File: src/rtl/mult_pkg.sv
// Shared types and sizing for the shift-and-add multiplier controller.
package mult_pkg;

    localparam int unsigned N_DEFAULT = 8;

    function automatic int unsigned cnt_width(input int unsigned n);
        return (n > 1) ? $clog2(n) : 1;
    endfunction

    localparam int unsigned CNT_W = cnt_width(N_DEFAULT);

    typedef enum logic [2:0] {
        IDLE,
        LOAD,
        ADD,
        SHIFT,
        DONE
    } state_t;

endpackage

File: src/rtl/step_counter.sv
// Counts completed add/shift steps; saturates at N-1 and flags the terminal step.
module step_counter #(
    parameter int unsigned N = 8,
    parameter int unsigned W = 3
) (
    input  logic clock,
    input  logic nreset,
    input  logic clear,
    input  logic enable,
    output logic terminal
);

    localparam logic [W-1:0] LAST = W'(N - 1);

    logic [W-1:0] count;

    always_ff @(posedge clock or negedge nreset) begin
        if (!nreset) begin
            count <= '0;
        end else if (clear) begin
            count <= '0;
        end else if (enable && !terminal) begin
            count <= count + W'(1);
        end
    end

    assign terminal = (count == LAST);

endmodule

File: src/rtl/mult_controller.sv
// Sequencing FSM for an N-bit shift-and-add multiplier driving an external AQ register.
module mult_controller
    import mult_pkg::*;
#(
    parameter int unsigned N = N_DEFAULT
) (
    input  logic clock,
    input  logic nreset,
    input  logic start,
    input  logic Q0,
    output logic load,
    output logic add,
    output logic shift,
    output logic ready,
    output logic done
);

    localparam int unsigned W = cnt_width(N);

    state_t state, next_state;
    logic   terminal;

    step_counter #(
        .N (N),
        .W (W)
    ) u_step_counter (
        .clock    (clock),
        .nreset   (nreset),
        .clear    (state == LOAD),
        .enable   (state == SHIFT),
        .terminal (terminal)
    );

    always_ff @(posedge clock or negedge nreset) begin
        if (!nreset) begin
            state <= IDLE;
        end else begin
            state <= next_state;
        end
    end

    always_comb begin
        next_state = state;
        unique case (state)
            IDLE:    next_state = start ? LOAD : IDLE;
            LOAD:    next_state = ADD;
            ADD:     next_state = SHIFT;
            // Last step exits before the counter would wrap.
            SHIFT:   next_state = terminal ? DONE : ADD;
            DONE:    next_state = IDLE;
            default: next_state = IDLE;
        endcase
    end

    always_comb begin
        load  = 1'b0;
        add   = 1'b0;
        shift = 1'b0;
        ready = 1'b0;
        done  = 1'b0;
        unique case (state)
            IDLE:    ready = 1'b1;
            LOAD:    load  = 1'b1;
            ADD:     add   = Q0;
            SHIFT:   shift = 1'b1;
            DONE:    done  = 1'b1;
            default: ready = 1'b0;
        endcase
    end

endmodule

File: config.mk
export PLATFORM = asap7
export DESIGN_NAME = mult_controller
export DESIGN_NICKNAME = d
export VERILOG_FILES = /design/src/rtl/mult_pkg.sv /design/src/rtl/step_counter.sv /design/src/rtl/mult_controller.sv
export SDC_FILE = /design/constraint.sdc
export NUM_CORES = 1
export LEC_CHECK = 0
export BUFFER_PORTS_ARGS = -buffer_cell BUFx4_ASAP7_75t_R
export CAP_MARGIN = 20
export CORE_MARGIN = 1
export CORE_UTILIZATION = 30
export CORNER = BC
export DETAILED_ROUTE_END_ITERATION = 7
export PLACE_DENSITY = 0.55
export SLEW_MARGIN = 20
export SYNTH_ARGS = -nofsm -noshare
export SYNTH_HDL_FRONTEND = slang
export SYNTH_SLANG_ARGS = --single-unit
File: constraint.sdc
# times in ps, capacitances in fF
create_clock -name clock -period 270 [get_ports clock]
set_input_delay 40.5 -clock clock [delete_from_list [all_inputs] [get_ports clock]]
set_output_delay 40.5 -clock clock [all_outputs]
set_load 1 [all_outputs]
==> results.md, run 1 <==
* Status: finished, final reports clean
* Final Cell Area at 6.88 sq um
* Maximum root-to-sink buffer count at 2
* Rows at 14
* Nets@finish at 53
* CTS root buf: BUFx2
* Avg Inst Size Synth at 0.155 sq um
* Dpl hpwl at 65.8 um
* Die height at 6.12 um
* I/O pin count at 9
* Post-layout min period at 191 ps
* Layout fillers at 87
* Clk slew on worst S/H paths at 10 ps
* WL per Instance at 1.09 um
* CTS tree: built
* Sequential area share after synthesis at 44.6%
* Slew @ Worst Pin at 61.1 ps
* Worst Hold Class: input port to async pin
* Setup violators final at 0
* Post-route setup TNS at 0 ps
* Vias per inst at 4.59
* Endpoint class of the critical path: output port
* Synth top area share at 44.6%
* CTS H-tree lvls at 1
* RSZ-0062 raised after global routing: false
* Gates resized, CTS repair at 0
* Post-synthesis instance total at 33
* Max Fclk at 5230 MHz
* DR DRC count at 0
* Inserted Diodes at 0
* Largest area contributor in the netlist: DFFASRHQNx1
* Effective utilization at floorplan at 33.3%
* Ys Warns at 1
* Startpoint Class: register
* P_leak at 3.21 nW
* Later-pin clock latency in the skew report at 27 ps
* Max Cap Viol at 0
* Vias in the first global route at 335
* Vias after detailed routing at 344
* Final hold vios at 0
* Slew HR at 80.9%
* Layout overhead on the synthesized area at 34.9%
* Synth Register Bits at 6
* Initial DRC Count at 2
* Synth top area cells: DFFASRHQNx1, AND3x4, BUFx6f, OA211x2, OR4x1
* Wire length on M2 at 32 um
* Drt first pass iters at 2
* Port buffer count at 8
* Fin Clk Skew at 1.19 ps
* CP Buf/Inv Count at 2
* Crit share post-route at 70.9%
* Slew Viols, Final at 0
* Die width at 6.12 um
* Slowest stage delay, CP at 58 ps
* Mapped Area at 5.10 sq um
* CP max stage cell: DFFASRHQNx1
* GRT Util Overall at 3.36%
* Crit-path max FO at 7
* M4 WL at 8 um
* CTS Buf Count at 3
* Utilization after layout at 45.0%
* # Post-CTS Setup Buffers at 0
* Crit Path Class: register to output port
* Wire length on M3 at 34 um
* Core Box Area at 15.3 sq um
* CP delay by family, top: flip-flops
* Critical path, cell by cell: INVx1, AND4x2, BUFx4
* Netlist cell types at 20
* Area after DPL at 6.66 sq um
* Hold_buf cts at 0
* First-pass GRT wire length at 137 um
* WP data arrival at 151 ps
* Area of the die at 37.5 sq um
* Final estimated routing congestion in global placement at 0.488
* Share of cells above drive strength 1 at 42.6%
* Largest net degree at the start of global routing at 10
* Clock sinks at 6
* Post-Route WL at 82 um
* Overall power at 0.212 mW
* Power Dens Cells at 30700 nW/um^2
* Detail Route Antenna Nets at 0
* Worst VDD drop at 4.55 mV
* Worst Path Required at 230 ps
* Total global routing overflow at 0
-- power by group --
part           switching (mW)  total (mW)  internal [mW]
Sequential             0.0317      0.0876         0.0559
Clock                  0.0125      0.0273         0.0148
Combinational          0.0368      0.0967         0.0598
-- cells by family after synthesis --
logic type / count (synthesis) / share of synthesized area (%)
AND/OR/NAND/NOR: 13 / 28.0
other: 1 / 0.857
flip-flops: 6 / 44.6
buffers and inverters: 6 / 10.0
AO/OA/AOI/OAI: 7 / 16.6
-- metrics by stage --
step | setup WS (ps) | instances | hold slack (ps)
4_1_cts | 78.5 | 75 | 10.9
3_3_place_gp | 110 | 72 | 42.9
6_report | 78.7 | 75 | 11.0
3_5_place_dp | 109 | 72 | 42.9
5_1_grt | 75.1 | 75 | 9.66
2_1_floorplan | 130 | 38 | 23.6
-- cells in the final DEF, fill, tap and decap left out --
cell type,n
AND2x2,1
AND3x1,2
AND3x4,2
AND4x2,1
AO21x1,1
AO22x2,1
AOI21x1,1
AOI22x1,1
BUFx2,3
BUFx4,8
DFFASRHQNx1,6
INVx1,2
INVx2,1
INVx3,1
NAND2x1,2
NOR2x1,2
OA211x2,2
OAI21x1,1
OR3x1,1
OR4x1,2
TIEHIx1,6
-- per-layer routing --
metal  global-route usage [%]  vias to the layer above  part of all wire [%]
M7                          0                        -                     0
M6                          0                        0                     0
M5                       2.91                        0                   7.3
M4                       2.60                        7                   9.8
M3                       4.77                       20                    41
M2                       6.87                      181                    39
M1                          -                      136                     -
-- cells in the mapped netlist (all sizes together) --
| cell | n |
|---|---|
| DFFASRHQN | 6 |
| AND3 | 4 |
| INV | 4 |
| BUF | 2 |
| NAND2 | 2 |
| NOR2 | 2 |
| OA211 | 2 |
| OR4 | 2 |
| AND2 | 1 |
| AND4 | 1 |
| AO21 | 1 |
| AO22 | 1 |
| AOI21 | 1 |
| AOI22 | 1 |
| OAI21 | 1 |
| OR3 | 1 |
| TIEHI | 1 |
-- sequential cells by signal (all words and copies together) (netlist names) --
| register | count |
|---|---|
| u_step_counter.count | 3 |
| state | 3 |
-- layout make-up --
class / count / area, sq um / area share [%]
clock buffer: 3 / 0.219 / 3.18
tie: 6 / 0.262 / 3.81
timing repair buffer: 8 / 0.816 / 11.9
tap: 28 / 0.816 / 11.9
multi-input combinational: 20 / 2.27 / 33.1
sequential: 6 / 2.27 / 33.1
inverter: 4 / 0.219 / 3.18
-- path summary, 6_finish.rpt --
check                                          end                     from  cells past startpoint  slack [ps]
hold reg to reg            u_step_counter.count[2]  u_step_counter.count[2]                      1          47
setup / recovery                               add                 state[1]                      3          79
hold / removal                            state[2]                   nreset                      1          11
min in group clock                        state[0]                    start                      2          39
setup reg to reg           u_step_counter.count[0]                 state[0]                      3         137
max in group asynchronous  u_step_counter.count[1]                   nreset                      1         248
Note: power is estimated with default switching activity, not from simulation.
==> run 2: changes to the inputs <==
--- a/config.mk
+++ b/config.mk
@@ -5,6 +5,7 @@
 export SDC_FILE = /design/constraint.sdc
 export NUM_CORES = 1
 export LEC_CHECK = 0
+export ABC_AREA = 1
 export BUFFER_PORTS_ARGS = -buffer_cell BUFx4_ASAP7_75t_R
 export CAP_MARGIN = 20
 export CORE_MARGIN = 1
==> constraint.sdc (replaced) <==
# times in ps, capacitances in fF
create_clock -name clock -period 186 [get_ports clock]
set_input_delay 27.9 -clock clock [delete_from_list [all_inputs] [get_ports clock]]
set_output_delay 27.9 -clock clock [all_outputs]
set_load 1 [all_outputs]
==> run 2 against run 1 <==
Effect of this change: wire length grew 9.8%; cell area up 2.3%; non-clock buffer count rose by 1; final cell count increased by 4.0%; utilization rose by 1.0 points; critical endpoint unchanged; largest power group unchanged; highest routed layer unchanged.
==> results.md, run 2 <==
* Status: finished, final reports clean
* Total global routing overflow at 0 (unchanged)
* Fin cells at 78 (+4.0%)
* WP data arrival at 152 ps (about the same)
* Ys async rst share at 100% (unchanged)
* Vias in the first global route at 364 (+8.7%)
* Crit-path max FO at 5 (-2)
* Clk pwr share at 12.9% (about the same)
* NetSw at 0.127 mW (+56%)
* Die width at 6.08 um (-0.78%)
* CP delay by family, top: flip-flops
* Slew HR at 85.4% (+4.5 points)
* Inserted Diodes at 0 (unchanged)
* Switch share at 41.6% (+3.3 points)
* Internal power at 0.178 mW (+36%)
* Slew Viols, Final at 0 (unchanged)
* Comb pwr share at 51.2% (+5.5 points)
* Dpl hpwl at 72.2 um (+9.7%)
* Ys flop type: DFFASRHQNx1
* Final Cell Area at 7.04 sq um (+2.3%)
* Vias after detailed routing at 344 (unchanged)
* M4 WL at 8 um (unchanged)
* Crit share post-route at 96.5%
* Drt first pass iters at 2 (unchanged)
* Endpoint class of the critical path: output port
* Clock sinks at 6 (unchanged)
* Regs by FF count: state x3, u_step_counter.count x3
* Max Fclk at 5570 MHz
* Die height at 6.08 um (-0.78%)
* Crit Path Class: register to output port
* CP Buf/Inv Count at 2 (unchanged)
* Mapped Area at 4.99 sq um (-2.3%)
* Rows at 14 (unchanged)
* CP max stage cell: DFFASRHQNx1
* CTS tree: built
* Final WS setup at 6.59 ps (-72.1 ps)
* Largest net degree at the start of global routing at 7 (-3)
* Utilization after layout at 46.0% (+1.0 points)
* Most common cell after layout, fill and taps aside: BUFx4
* Nets@finish at 56 (+5.7%)
* # Post-CTS Setup Buffers at 0 (unchanged)
* Worst Path Required at 158 ps (-71 ps)
* Worst slack, placed at 35.9 ps (-72.6 ps)
* Netlist cell types at 21 (+5.0%)
* Clk slew on worst S/H paths at 10 ps (about the same)
* Max Cap Viol at 0 (unchanged)
* Post-Route WL at 90 um (+9.8%)
* CTS H-tree lvls at 1 (unchanged)
* Worst VDD drop at 6.96 mV (+53%)
* Placed cells at 74 (+2.8%)
* Largest area contributor in the netlist: DFFASRHQNx1
* Power Dens Cells at 43200 nW/um^2 (+41%)
* I/O pin count at 9 (unchanged)
* Worst Hold Class: input port to async pin
* Share of cells above drive strength 1 at 46.0% (+3.4 points)
* P_leak at 3.27 nW (+1.6%)
* Startpoint Class: register
* Layout overhead on the synthesized area at 41.2%
* Setup violators final at 0 (unchanged)
* Final hold vios at 0 (unchanged)
* Most common cell in the netlist: DFFASRHQNx1
* Synth Register Bits at 6 (unchanged)
* CTS root buf: BUFx2
* Final estimated routing congestion in global placement at 0.472 (-3.3%)
* Wire length on M2 at 35 um (+9.4%)
* Port buffer count at 8 (unchanged)
* Fin Clk Skew at 1.11 ps (-0.0793 ps)
* Area after DPL at 6.75 sq um (+1.3%)
* Post-layout min period at 179 ps
* DR DRC count at 0 (unchanged)
* Sequential area share after synthesis at 45.6% (+1.0 points)
* Wire length on M3 at 44 um (+29%)
* Vias per inst at 4.41 (-3.8%)
* Synth top area share at 45.6% (+1.0 points)
* WL per Instance at 1.15 um (+5.5%)
* Core Box Area at 15.3 sq um (unchanged)
* Avg Inst Size Synth at 0.147 sq um (-5.2%)
* Critical path, cell by cell: INVx1, AND4x1, BUFx4
* Commonest cells post-synth: DFFASRHQNx1, INVx1
* First-pass GRT wire length at 150 um (+9.5%)
* Initial DRC Count at 10 (+8)
* Synth top area cells: DFFASRHQNx1, NAND2x2, OAI21x1, AND2x2, AND3x1
* GRT Util Overall at 3.49% (+0.12 points)
* Later-pin clock latency in the skew report at 27 ps (about the same)
* Detail Route Antenna Nets at 0 (unchanged)
* CTS Buf Count at 3 (unchanged)
* Ys Warns at 1 (unchanged)
* Post-synthesis instance total at 34 (+3.0%)
* Effective utilization at floorplan at 32.6% (-0.76 points)
* Area of the die at 36.9 sq um (-1.6%)
* Slew @ Worst Pin at 46.7 ps (-14.4 ps)
* Maximum root-to-sink buffer count at 2 (unchanged)
* RSZ-0062 raised after global routing: false
* Sequential Power Share at 35.9% (-5.5 points)
* Most frequent cells in the layout: BUFx4, DFFASRHQNx1, TIEHIx1
* Slowest stage delay, CP at 56 ps (-2 ps)
* Post-route setup TNS at 0 ps (unchanged)
==> run 2: path summary, 6_finish.rpt <==
path | from | endpoint | slack, ps | depth (start not counted)
worst min register to register | u_step_counter.count[1] | u_step_counter.count[1] | 50 | 1
min in group clock | start | state[0] | 26 | 2
worst min-delay path | nreset | state[0] | 11 | 2
worst max register to register | state[0] | u_step_counter.count[0] | 58 | 4
max in group asynchronous | nreset | u_step_counter.count[0] | 164 | 2
worst max-delay path | state[1] | add | 7 | 3
==> run 2: power by group through the flow <==
stage	Sequential, mW	Clock [mW]	Combinational (mW)
finish	0.109	0.0393	0.156
global route	0.111	0.0418	0.163
CTS	0.109	0.0394	0.157
detailed placement	0.110	0	0.156
global placement	0.108	0	0.154
floorplan	0.101	0	0.130
==> run 2: layout make-up <==
| class | count | area [sq um] |
|---|---|---|
| repair buffers | 9 | 0.889 |
| flip-flops and latches | 6 | 2.27 |
| clock buffers | 3 | 0.219 |
| inverters | 5 | 0.262 |
| fillers | 87 | 8.27 |
| multi-input cells | 21 | 2.32 |
| well taps | 28 | 0.816 |
| tie cells | 6 | 0.262 |
==> run 2: routing by layer <==
layer / vias up / part of all wire [%] / track usage (%)
M1: 134 / - / -
M6: 0 / 0 / 0
M7: - / 0 / 0
M5: 0 / 2.2 / 2.06
M2: 191 / 39 / 6.37
M3: 13 / 49 / 6.44
M4: 6 / 8.9 / 2.48
==> run 2: logic make-up after synthesis <==
group	Yosys count	share of synthesized area, %
buffers and inverters	6	7.02
and+or+nand+nor	14	29.8
other	1	0.877
AOI/OAI and AO/OA	6	13.5
xor gates and xnor gates	1	3.22
DFF	6	45.6
==> run 2: worst register-to-register path: cells and delay by family (launching register included) <==
family | cells | stage delay [ps]
flops | 1 | 57
simple gates | 2 | 28
compound gates | 1 | 17
buf+inv | 1 | 12
==> run 2: repair_timing <==
action / CTS / global route
resized for setup: 0 / 0
endpoints found under the hold margin: 6 / 0
hold buffers: 1 / 0
==> run 2: through the flow <==
stage | hold WS, ps | total power, mW
after floorplan | 11.0 | 0.230
final | 10.6 | 0.304
after detailed placement | 30.5 | 0.266
after CTS | 10.7 | 0.306
after global routing | 9.67 | 0.316
after global placement | 30.4 | 0.262
==> run 3: changes to the inputs <==
--- a/config.mk
+++ b/config.mk
@@ -12,7 +12,7 @@
 export CORE_UTILIZATION = 30
 export CORNER = BC
 export DETAILED_ROUTE_END_ITERATION = 7
-export PLACE_DENSITY = 0.55
+export PLACE_DENSITY = 0.57
 export SLEW_MARGIN = 20
 export SYNTH_ARGS = -nofsm -noshare
 export SYNTH_HDL_FRONTEND = slang
==> constraint.sdc (replaced) <==
# times in ps, capacitances in fF
create_clock -name clock -period 150 [get_ports clock]
set_input_delay 22.5 -clock clock [delete_from_list [all_inputs] [get_ports clock]]
set_output_delay 22.5 -clock clock [all_outputs]
set_load 1 [all_outputs]
==> run 3 against run 2 <==
Effect of this change: the run now ends with setup timing unresolved; total power grew 39%; die area is the same; sequential power is 15% higher; clock-buffer cell count stayed put; critical endpoint unchanged.
==> results.md, run 3 (synthesis gave the netlist of run 2 again) <==
* Status: finished, violations left
* Failing checks: setup timing
* Startpoint Class: register
* Largest net degree at the start of global routing at 7 (unchanged)
* Comb pwr share at 58.8% (+7.6 points)
* Dpl hpwl at 71.9 um (-0.42%)
* Wire length on M3 at 41 um (-6.8%)
* DR DRC count at 0 (unchanged)
* Clk pwr share at 11.6% (-1.3 points)
* CTS H-tree lvls at 1 (unchanged)
* Final WS setup at -5.27 ps (-11.9 ps)
* Final estimated routing congestion in global placement at 0.465 (-1.5%)
* Worst Hold Class: input port to async pin
* Rows at 14 (unchanged)
* Post-Route WL at 90 um (unchanged)
* Effective utilization at floorplan at 32.6% (unchanged)
* Final hold vios at 0 (unchanged)
* Setup violators final at 4 (+4)
* M2 Usage GRT at 6.89% (+0.52 points)
* CTS tree: built
* Nets@finish at 62 (+11%)
* Regs by FF count: state x3, u_step_counter.count x3
* Overall power at 0.422 mW (+39%)
* Clock sinks at 6 (unchanged)
* Later-pin clock latency in the skew report at 27 ps (about the same)
* Vias per inst at 4.27 (-3.1%)
* NetSw at 0.167 mW (+32%)
* Worst slack, placed at 14.3 ps (-21.6 ps)
* Area of the die at 36.9 sq um (unchanged)
* WL per Instance at 1.07 um (-7.1%)
* Crit share post-route at 104%
* Port buffer count at 8 (unchanged)
* Inserted Diodes at 0 (unchanged)
* Post-layout min period at 155 ps
* Wire length on M2 at 37 um (+5.7%)
* Sequential Power Share at 29.6% (-6.3 points)
* Max Fclk at 6440 MHz
* Slew HR at 85.0% (-0.39 points)
* Total global routing overflow at 0 (unchanged)
* Crit Path Class: register to output port
* Internal power at 0.255 mW (+44%)
* Maximum root-to-sink buffer count at 2 (unchanged)
* Slew Viols, Final at 0 (unchanged)
* Layout overhead on the synthesized area at 53.8%
* Die height at 6.08 um (unchanged)
* Most frequent cells in the layout: BUFx3, DFFASRHQNx1, TIEHIx1
* GRT M3 Usage at 6.62% (+0.18 points)
* Vias after detailed routing at 359 (+4.4%)
* Slew @ Worst Pin at 47.9 ps (+1.25 ps)
* WP data arrival at 133 ps (-19 ps)
* Clk slew on worst S/H paths at 10 ps (about the same)
* Crit-path max FO at 4 (-1)
* Grt peak-use layer: M2
* P_leak at 3.92 nW (+20%)
* Fin Clk Skew at 0.987 ps (-0.123 ps)
* Initial DRC Count at 5 (-5)
* Worst Path Required at 128 ps (-31 ps)
* Fin cells at 84 (+7.7%)
* Worst VDD drop at 9.29 mV (+33%)
* WHS at 4.78 ps (-5.81 ps)
* Core Box Area at 15.3 sq um (unchanged)
* First-pass GRT wire length at 155 um (+3.3%)
* Detail Route Antenna Nets at 0 (unchanged)
* M4 WL at 5 um (-38%)
* CTS root buf: BUFx2
* RSZ-0062 raised after global routing: true
* Endpoint class of the critical path: output port
* Share of cells above drive strength 1 at 51.8% (+5.8 points)
* Placed cells at 77 (+4.1%)
* Drt first pass iters at 2 (unchanged)
* CTS Buf Count at 3 (unchanged)
* Die width at 6.08 um (unchanged)
* I/O pin count at 9 (unchanged)
* Power Dens Cells at 55100 nW/um^2 (+27%)
* Max Cap Viol at 0 (unchanged)
* Switch share at 39.6% (-2.0 points)
* Vias in the first global route at 368 (+1.1%)
* GRT Util Overall at 3.72% (+0.23 points)
* GR Util M4 at 2.01% (-0.47 points)
==> run 3: cell count changes in the layout (fill, tap and decap cells not counted) <==
cell    before  now
BUFx6f       0    1
BUFx4f       0    4
BUFx3        0    6
BUFx4        8    3
==> run 3: metal layers <==
layer,vias up,part of all wire (%)
M1,146,-
M4,9,5.6
M2,190,41
M5,0,6.7
M6,0,0
M3,14,46
M7,-,0
==> run 3: power groups by stage <==
stage / logic [mW] / clock network [mW] / registers (mW)
after floorplan: 0.161 / 0 / 0.125
after global placement: 0.225 / 0 / 0.125
after detailed placement: 0.226 / 0 / 0.127
after CTS: 0.248 / 0.0496 / 0.125
after global routing: 0.259 / 0.0521 / 0.127
final: 0.248 / 0.0491 / 0.125
==> run 3: timing repair <==
item,4_1_cts,5_1_grt
hold buffers,1,0
pin swaps,2,2
setup buffers,3,0
resized for setup,5,1
hold endpoints to repair,6,0
endpoints found under the setup margin,5,5
==> run 3: critical path, cell delays in order (launching register included) <==
cell         delay, ps
DFFASRHQNx1         50
BUFx3               19
AND4x1              23
BUFx4f              13
==> run 3: final cells by class <==
type	count	area, sq um
Fill cell	83	7.64
Multi-Input combinational cell	21	2.32
Sequential cell	6	2.27
Timing Repair Buffer	15	1.52
Tap cell	28	0.816
Inverter	5	0.262
Tie cell	6	0.262
Clock buffer	3	0.219
==> run 3: final timing paths <==
path	from	to	slack [ps]	depth (start not counted)
max in group asynchronous	nreset	u_step_counter.count[2]	134	2
worst max register to register	state[2]	u_step_counter.count[0]	19	4
worst min-delay path	nreset	state[1]	5	2
min in group clock	start	state[0]	21	2
worst max-delay path	state[0]	add	-5	3
worst min register to register	u_step_counter.count[1]	u_step_counter.count[1]	51	1
==> run 3: stage by stage <==
| step | util (%) | setup TNS [ps] | area [sq um] |
|---|---|---|---|
| floorplan | - | 0 | 5.21 |
| global placement | 45.8 | 0 | 7.01 |
| detailed placement | 45.8 | 0 | 7.01 |
| CTS | 49.9 | -10.8 | 7.64 |
| global route | 50.1 | -28.6 | 7.67 |
| finish | 50.1 | -10.8 | 7.67 |
